$ cat config.mk
export PLATFORM = ihp-sg13g2
export DESIGN_NAME = fetch_unit
export DESIGN_NICKNAME = d
export VERILOG_FILES = /design/src/rtl/fetch_unit.sv
export SDC_FILE = /design/constraint.sdc
export NUM_CORES = 1
export LEC_CHECK = 0
export BUFFER_PORTS_ARGS = -buffer_cell sg13g2_buf_4
export CAP_MARGIN = 20
export CORE_AREA = 17 17 156 159
export DETAILED_ROUTE_END_ITERATION = 7
export DIE_AREA = 0 0 173 176
export PLACE_DENSITY = 0.86
export SETUP_SLACK_MARGIN = 0.1
export SYNTH_ARGS = -nofsm -noshare
export SYNTH_HDL_FRONTEND = slang
export SYNTH_SLANG_ARGS = --single-unit
$ cat constraint.sdc
create_clock -name clk -period 2.15 [get_ports clk]
set_clock_uncertainty 0.05 [all_clocks]
set_input_delay 0.1075 -clock clk [delete_from_list [all_inputs] [get_ports clk]]
set_output_delay 0.1075 -clock clk [all_outputs]
set_load 0.005 [all_outputs]
$ cat src/rtl/fetch_unit.sv
// Instruction-fetch stage: owns the architectural PC, drives a handshaked
// variable-latency instruction-memory port and loads the IF/ID register.
module fetch_unit #(
   parameter logic [15:0] RESET_PC    = 16'h0000,
   parameter logic [3:0]  HALT_OPCODE = 4'hF
) (
   input  logic        clk,
   input  logic        rst,
   output logic        imem_req,
   output logic [15:0] imem_addr,
   input  logic [15:0] imem_data,
   input  logic        imem_valid,
   input  logic        stall_id,
   input  logic        branch_taken,
   input  logic [15:0] branch_target,
   output logic [15:0] ifid_instr,
   output logic [15:0] ifid_pc_plus2,
   output logic        ifid_valid,
   output logic        halted,
   output logic [15:0] pc_cur
);

   typedef enum logic [1:0] {S_REQ, S_DROP, S_HOLD, S_HALT} state_t;

   state_t      state, state_d;
   logic [15:0] pc, pc_d;
   logic [15:0] drop_addr, drop_addr_d;
   logic [15:0] buf_instr, buf_instr_d;
   logic [15:0] buf_pc2, buf_pc2_d;
   logic [15:0] instr_q, instr_d;
   logic [15:0] pc2_q, pc2_d;
   logic        valid_q, valid_d;
   logic        redir;
   logic [15:0] pc_plus2;

   assign redir    = branch_taken & ~stall_id;
   assign pc_plus2 = pc + 16'd2;

   always_ff @(posedge clk) begin
      if (rst) begin
         state     <= S_REQ;
         pc        <= RESET_PC;
         drop_addr <= '0;
         buf_instr <= '0;
         buf_pc2   <= '0;
         instr_q   <= '0;
         pc2_q     <= '0;
         valid_q   <= 1'b0;
      end else begin
         state     <= state_d;
         pc        <= pc_d;
         drop_addr <= drop_addr_d;
         buf_instr <= buf_instr_d;
         buf_pc2   <= buf_pc2_d;
         instr_q   <= instr_d;
         pc2_q     <= pc2_d;
         valid_q   <= valid_d;
      end
   end

   always_comb begin
      state_d     = state;
      pc_d        = pc;
      drop_addr_d = drop_addr;
      buf_instr_d = buf_instr;
      buf_pc2_d   = buf_pc2;
      instr_d     = instr_q;
      pc2_d       = pc2_q;
      valid_d     = valid_q;

      imem_req  = ~rst & ((state == S_REQ) | (state == S_DROP));
      imem_addr = (state == S_DROP) ? drop_addr : pc;
      halted    = (state == S_HALT);

      if (redir) begin
         // An unanswered request must still be drained at its original
         // address, so REQ without a response parks the address in DROP.
         valid_d = 1'b0;
         pc_d    = {branch_target[15:1], 1'b0};
         case (state)
            S_REQ: begin
               if (!imem_valid) begin
                  drop_addr_d = pc;
                  state_d     = S_DROP;
               end
            end
            S_DROP:  state_d = S_DROP;
            default: state_d = S_REQ;
         endcase
      end else begin
         case (state)
            S_REQ: begin
               if (imem_valid) begin
                  if (!stall_id) begin
                     instr_d = imem_data;
                     pc2_d   = pc_plus2;
                     valid_d = 1'b1;
                     if (imem_data[15:12] == HALT_OPCODE) begin
                        state_d = S_HALT;
                     end else begin
                        pc_d = pc_plus2;
                     end
                  end else begin
                     buf_instr_d = imem_data;
                     buf_pc2_d   = pc_plus2;
                     if (imem_data[15:12] != HALT_OPCODE) begin
                        pc_d = pc_plus2;
                     end
                     state_d = S_HOLD;
                  end
               end else if (!stall_id) begin
                  valid_d = 1'b0;
               end
            end
            S_DROP: begin
               if (!stall_id) begin
                  valid_d = 1'b0;
               end
               if (imem_valid) begin
                  state_d = S_REQ;
               end
            end
            S_HOLD: begin
               if (!stall_id) begin
                  instr_d = buf_instr;
                  pc2_d   = buf_pc2;
                  valid_d = 1'b1;
                  state_d = (buf_instr[15:12] == HALT_OPCODE) ? S_HALT : S_REQ;
               end
            end
            default: state_d = S_HALT;
         endcase
      end
   end

   assign ifid_instr    = instr_q;
   assign ifid_pc_plus2 = pc2_q;
   assign ifid_valid    = valid_q;
   assign pc_cur        = pc;

endmodule

==> key figures, run 1 <==
Detailed routing
  • Antenna-violating nets left: 0
  • 1st-pass router iterations: 4
  • Via count: 4878
  • DR WL/cell: 25.1 um
  • Routed WL: 21.0 mm
  • Via-to-Cell Ratio: 5.83
  • Post-route DRC: 0
  • DR iter-0 viols: 359

Global route
  • Pin count of the biggest net entering global routing: 17
  • Initial antenna violation count: 0
  • Number of global-route vias before repair: 4765
  • Grt total ovfl: 0
  • First-pass GRT wire length: 33.1 mm
  • Total GRT Usage: 0.0951

Critical path
  • Worst path max stage delay: 0.36 ns
  • Nature of the critical path endpoint: output pin
  • Worst path bufs/invs: 3
  • Register-to-Register Setup Slack: 0.52 ns
  • CP arrival: 1.65 ns
  • RR Startpoint: state[0]
  • R2r endpoint: buf_instr[15]
  • CP startpoint kind: register
  • Crit Path Max Fanout: 8
  • CP Cell Sequence: buf_1, nor2b_1, buf_1, nand2_1, o21ai_1, buf_4
  • Crit path kind: reg -> out
  • Critical path's top delay family: buffers and inverters
  • Most Frequent Cell on Critical Path: buf_1
  • Slowest cell on the critical path: nor2b_1
  • CP Data Required Time: 1.99 ns
  • R2R depth: 8

Cells and area
  • Area delta synth->final: 30.5%
  • Commonest non-fill, non-tap cell in the layout: buf_4
  • Post-route insts no fill: 836
  • Layout cell share with drive strength beyond 1: 0.154
  • # nets final: 874
  • Antenna diodes: 0
  • Most frequent cells in the layout: buf_4, nand2_1, dfrbpq_1, tiehi, nor2_1
  • Fill cells: 923
  • Finished Core Util: 0.653

Clocking
  • Clock Latency Late Sink: 0.30 ns
  • CTS sink cnt: 95
  • TritonCTS clock tree: done
  • H-Tree Depth: 4
  • CTS max path bufs: 2
  • Total CTS buffers: 17
  • Root Driver: buf_8
  • Clk slew on worst S/H paths: 0.03 ns

Power
  • Peak VDD IR: 0.00502 V
  • Leak: 517 nW
  • Power density cells: 369 nW/um^2

Worst hold path
  • Hold path cells: 4
  • Critical hold path startpoint: stall_id
  • Hold EP: state[1]
  • Min-delay worst type: in -> reg

Yosys
  • Largest family of logic cells by synthesized area: simple AND/OR/NAND/NOR gates
  • Post-synthesis mux area share: 0.0544
  • XOR/XNOR Fraction of Synth Area: 0.0404
  • Mapped Cells: 600
  • Area leader, netlist: dfrbpq_1
  • Yosys Warn Count: 1
  • Synth top area cells: dfrbpq_1, nand2_1, a21oi_1
  • Synth cell types: 34
  • Register area share after synthesis: 0.479
  • Post-synthesis compound-gate area fraction: 0.123
  • Synth top area share: 0.479
  • Ys flop type: dfrbpq_1
  • #FFs+latches synth: 95
  • Simple-gate portion of the synthesized area: 0.211
  • Syn_area_per_cell: 16.2 sq um
  • Cell Area, Synth: 9710 sq um

Placed design
  • GPL Wtd Cong: 0.549
  • Inst Count DP: 787
  • Final HPWL DP: 15.6 mm
  • Port bufs: 99

Timing
  • Final Hold Fails: 0
  • Post-layout min period: 1.80 ns
  • Max-fanout violation count: 1
  • Period utilization: 0.839
  • Final setup vio count: 0
  • Max Fclk: 554 MHz
  • Final Max Slew Viols: 0
  • Max_slew headroom: 0.812
  • Unrepaired setup endpoints after global routing: no
  • Worst slew pin tran: 0.471 ns
  • Setup TNS: 0 ns

Floorplan
  • Die area: 30400 sq um
  • Ports: 104
  • Starting Density: 0.500
  • Die Y: 176 um
  • Site Rows: 37
  • Die Wd: 173 um
  • Tapcell count: 0
  • Core Region: 19400 sq um

Run status
  • Failing checks: max-fanout violations
  • Status: complete, but fails checks

Job
  • # Max-Cap Violations: 0
[report_power, final]
| part | total, mW | switching (mW) | internal [mW] |
|---|---|---|---|
| clock network | 1.65 | 0.531 | 1.11 |
| registers | 2.55 | 0.0492 | 2.50 |
| logic | 0.482 | 0.243 | 0.239 |
[stage by stage]
stage	power, mW	setup WS, ns	hold slack (ns)	area (sq um)
final	4.68	0.346	0.0365	12700
after global routing	4.81	0.239	0.0422	12700
after CTS	4.69	0.327	0.0236	12700
after detailed placement	3.00	0.584	0.229	11400
after global placement	2.99	0.641	0.226	11400
after floorplan	2.85	0.975	0.163	10400
[cell type report]
class	count	area [sq um]	area share
Clock buffer	17	749	0.0591
Multi-Input combinational cell	431	4160	0.328
Inverter	10	54.4	0.00430
Clock inverter	1	5.44	0.000430
Tie cell	98	711	0.0561
Timing Repair Buffer	184	2340	0.185
Sequential cell	95	4650	0.367
[layer usage]
metal | vias up | track usage | wire length [um]
Metal1 | 2448 | - | -
Metal3 | 172 | 0.134 | 8560
Metal5 | - | 0 | 0
Metal4 | 0 | 0.00241 | 1050
Metal2 | 2258 | 0.262 | 11400
[worst reg2reg max path: stages, from the launching register on]
cell and delay, ns:
dfrbpq_1 0.22, buf_1 0.17, nor2_1 0.12, nand3_1 0.24, buf_1 0.21, buf_1 0.17, buf_1 0.17, nand2_1 0.07
a21oi_1 0.09
[synthesized netlist by cell type (2+ instances only)]
cell and count:
buf_2 20, nor2b_1 5, inv_1 10, nand2_1 98
buf_4 6, a21oi_1 69, o21ai_1 48, and3_1 2
mux2_1 28, buf_8 16, nor3_1 24, xnor2_1 13
and2_1 9, nor2_1 70, nand3_1 12, nor2_2 2
xor2_1 14, nor4_1 2, nand4_1 9, nor4_2 3
nor3_2 3, buf_1 19, nand2b_1 7, a21o_1 7
dfrbpq_1 95
[how the worst max path moves through the flow]
stage | start | to | slack [ns] | cells after the start
final | state[0] | imem_addr[9] | 0.35 | 6
after global routing | state[0] | imem_addr[9] | 0.24 | 6
after CTS | state[0] | imem_addr[12] | 0.33 | 5
after detailed placement | state[0] | buf_instr[15] | 0.58 | 8
after global placement | pc_cur[5] | ifid_pc_plus2[13] | 0.64 | 5
after floorplan | pc_cur[4] | pc_cur[13] | 0.98 | 7
[sequential cells by signal, summed over array words and instances, names as in the netlist]
name,count
buf_instr,16
buf_pc2,15
drop_addr,15
ifid_instr,16
ifid_pc_plus2,15
ifid_valid,1
pc_cur,15
state,2
[timing repair]
action | in CTS | in global routing
gates resized for setup | 0 | 0
hold buffers | 31 | 0
hold endpoints to repair | 32 | 0
setup buffers | 0 | 0
[kinds of logic (layout without fill, tap and decap cells)]
| kind of cell | after synthesis | after routing |
|---|---|---|
| buffers and inverters | 72 | 212 |
| muxes | 29 | 29 |
| xor gates and xnor gates | 27 | 27 |
| DFF | 95 | 95 |
| AOI/OAI and AO/OA | 127 | 127 |
| other | 2 | 98 |
| and+or+nand+nor | 248 | 248 |
(Power assumes the default switching activity.)
==> run 2, diff against run 1 <==
PLACE_DENSITY = 0.89   (was 0.86)
clock period = 1.5 ns   (was 2.15 ns; I/O delays follow)
==> run 2 against run 1 <==
Total power is 44% higher. Non-clock buffer count is 24 higher. Via count is 0.14% lower. Critical path depth stayed put. The flow still finishes with violations (max-fanout violations). Highest routed layer unchanged. Largest power group unchanged.
==> key figures, run 2 (same netlist as run 1, synthesis figures left out) <==
Run status
  • Status: complete, but fails checks (unchanged)
  • Failing checks: max-fanout violations (unchanged)

Detailed routing
  • Routed WL: 21.0 mm (about the same)
  • WL Metal3: 8.38 mm (was 8.56 mm)
  • 1st-pass router iterations: 4 (unchanged)
  • Post-route DRC: 0 (unchanged)
  • Antenna-violating nets left: 0 (unchanged)
  • Via count: 4871 (was 4878)
  • DR WL/cell: 24.5 um (was 25.1 um)
  • WL Metal2: 11.7 mm (was 11.4 mm)
  • Via-to-Cell Ratio: 5.66 (was 5.83)
  • DR iter-0 viols: 284 (was 359)
  • Metal4 Wirelength: 949 um (was 1.05 mm)

Critical path
  • Crit Path Max Fanout: 8 (unchanged)
  • CP Cell Sequence: buf_4, nor2b_2, buf_1, buf_8, mux2_2, buf_4 (was buf_1, nor2b_1, buf_1, nand2_1, o21ai_1, buf_4)
  • Crit path kind: reg -> out (unchanged)
  • CP startpoint kind: register (unchanged)
  • CP Data Required Time: 1.37 ns (was 1.99 ns)
  • Critical path's top delay family: buffers and inverters (unchanged)
  • Nature of the critical path endpoint: output pin (unchanged)
  • Worst path max stage delay: 0.19 ns (was 0.36 ns)
  • Worst path bufs/invs: 4 (was 3)
  • Slowest cell on the critical path: nor2b_2 (was nor2b_1)
  • CP arrival: 1.26 ns (was 1.65 ns)
  • Most Frequent Cell on Critical Path: buf_4 (was buf_1)

Power
  • Peak VDD IR: 0.00964 V (was 0.00502 V)
  • Leak: 511 nW (was 517 nW)
  • Total power: 6.74 mW (was 4.68 mW)
  • Power density cells: 522 nW/um^2 (was 369 nW/um^2)

Cells and area
  • Finished Core Util: 0.666 (was 0.653)
  • Fill cells: 885 (was 923)
  • Area delta synth->final: 33.0% (was 30.5%)
  • Commonest non-fill, non-tap cell in the layout: buf_4 (unchanged)
  • Final Instance Area: 12900 sq um (was 12700 sq um)
  • Most frequent cells in the layout: buf_4, nand2_1, dfrbpq_1, tiehi, nor2_1 (unchanged)
  • Layout cell share with drive strength beyond 1: 0.163 (was 0.154)
  • Multi-input gate area: 4160 sq um (about the same)
  • Antenna diodes: 0 (unchanged)
  • FF/Latch Area: 4650 sq um (unchanged)
  • # nets final: 898 (was 874)

Worst hold path
  • Min-delay worst type: in -> reg (unchanged)

Floorplan
  • Tapcell count: 0 (unchanged)
  • Ports: 104 (unchanged)
  • Site Rows: 37 (unchanged)
  • Die Y: 176 um (unchanged)
  • Core Region: 19400 sq um (unchanged)
  • Die area: 30400 sq um (unchanged)
  • Starting Density: 0.500 (unchanged)
  • Die Wd: 173 um (unchanged)

Timing
  • Setup TNS: 0 ns (unchanged)
  • Max Fclk: 722 MHz
  • Worst slew pin tran: 0.328 ns (was 0.471 ns)
  • Final Hold Fails: 0 (unchanged)
  • Final Max Slew Viols: 0 (unchanged)
  • Hold_ws: 0.0151 ns (was 0.0365 ns)
  • Final setup vio count: 0 (unchanged)
  • Period utilization: 0.923
  • Post-layout min period: 1.38 ns
  • Max_slew headroom: 0.869 (was 0.812)
  • Max-fanout violation count: 1 (unchanged)
  • Unrepaired setup endpoints after global routing: yes (was no)

Global route
  • Number of global-route vias before repair: 4893 (was 4765)
  • First-pass GRT wire length: 33.3 mm (was 33.1 mm)
  • Initial antenna violation count: 0 (unchanged)
  • Pin count of the biggest net entering global routing: 17 (unchanged)
  • Grt total ovfl: 0 (unchanged)
  • Total GRT Usage: 0.0954 (was 0.0951)

Clocking
  • Clk slew on worst S/H paths: 0.03 ns (about the same)
  • H-Tree Depth: 4 (unchanged)
  • TritonCTS clock tree: done (unchanged)
  • CTS max path bufs: 2 (unchanged)
  • Root Driver: buf_8 (unchanged)
  • Clock Latency Late Sink: 0.30 ns (about the same)
  • CTS sink cnt: 95 (unchanged)
  • Total CTS buffers: 17 (unchanged)

Placed design
  • GPL Wtd Cong: 0.517 (was 0.549)
  • Dpl cell area: 11600 sq um (was 11400 sq um)
  • Final HPWL DP: 15.3 mm (was 15.6 mm)
  • Port bufs: 99 (unchanged)

Job
  • # Max-Cap Violations: 0 (unchanged)
run 2: metrics by stage:
step	setup WS [ns]	std cells
after floorplan	0.325	696
after global placement	0.218	806
after detailed placement	0.178	806
after CTS	0.115	857
after global routing	0.0392	860
final	0.115	860
run 2: layout make-up:
cell class / instances / share of cell area
multi-input combinational: 431 / 0.322
clock inverter: 1 / 0.000421
inverter: 10 / 0.00421
clock buffer: 17 / 0.0580
tie: 98 / 0.0551
timing repair buffer: 208 / 0.200
sequential: 95 / 0.360
run 2: timing repair:
item                                   in CTS  in global routing
resized for setup                           2                  6
hold buffers                               32                  0
pin swaps                                   0                  1
setup buffers                               1                  3
endpoints found under the hold margin      35                  0
setup endpoints to repair                  15                 18
run 2: worst reg2reg max path: stages (launching register included):
cell	delay (ns)
dfrbpq_1	0.18
nor3_1	0.20
nand2b_1	0.34
buf_1	0.18
a21oi_1	0.11
o21ai_1	0.08
a21oi_1	0.08
run 2: path summary, 6_finish.rpt:
path	startpoint	endpoint	slack, ns	cells past startpoint
worst max-delay path	state[0]	imem_addr[4]	0.12	6
worst min-delay path	branch_target[14]	pc_cur[14]	0.02	4
worst max register to register	state[0]	ifid_pc_plus2[13]	0.17	6
worst min register to register	ifid_pc_plus2[4]	ifid_pc_plus2[4]	0.25	2
run 2: where the power goes:
part | switching [mW] | total [mW] | internal (mW)
clock | 0.764 | 2.36 | 1.60
sequential | 0.0588 | 3.64 | 3.58
combinational | 0.367 | 0.735 | 0.368
run 2: per-layer routing:
| layer | share of wire | GRT usage | vias up |
|---|---|---|---|
| Metal2 | 0.56 | 0.265 | 2211 |
| Metal5 | 0 | 0 | - |
| Metal1 | - | - | 2500 |
| Metal4 | 0.045 | 0.00406 | 0 |
| Metal3 | 0.40 | 0.131 | 160 |
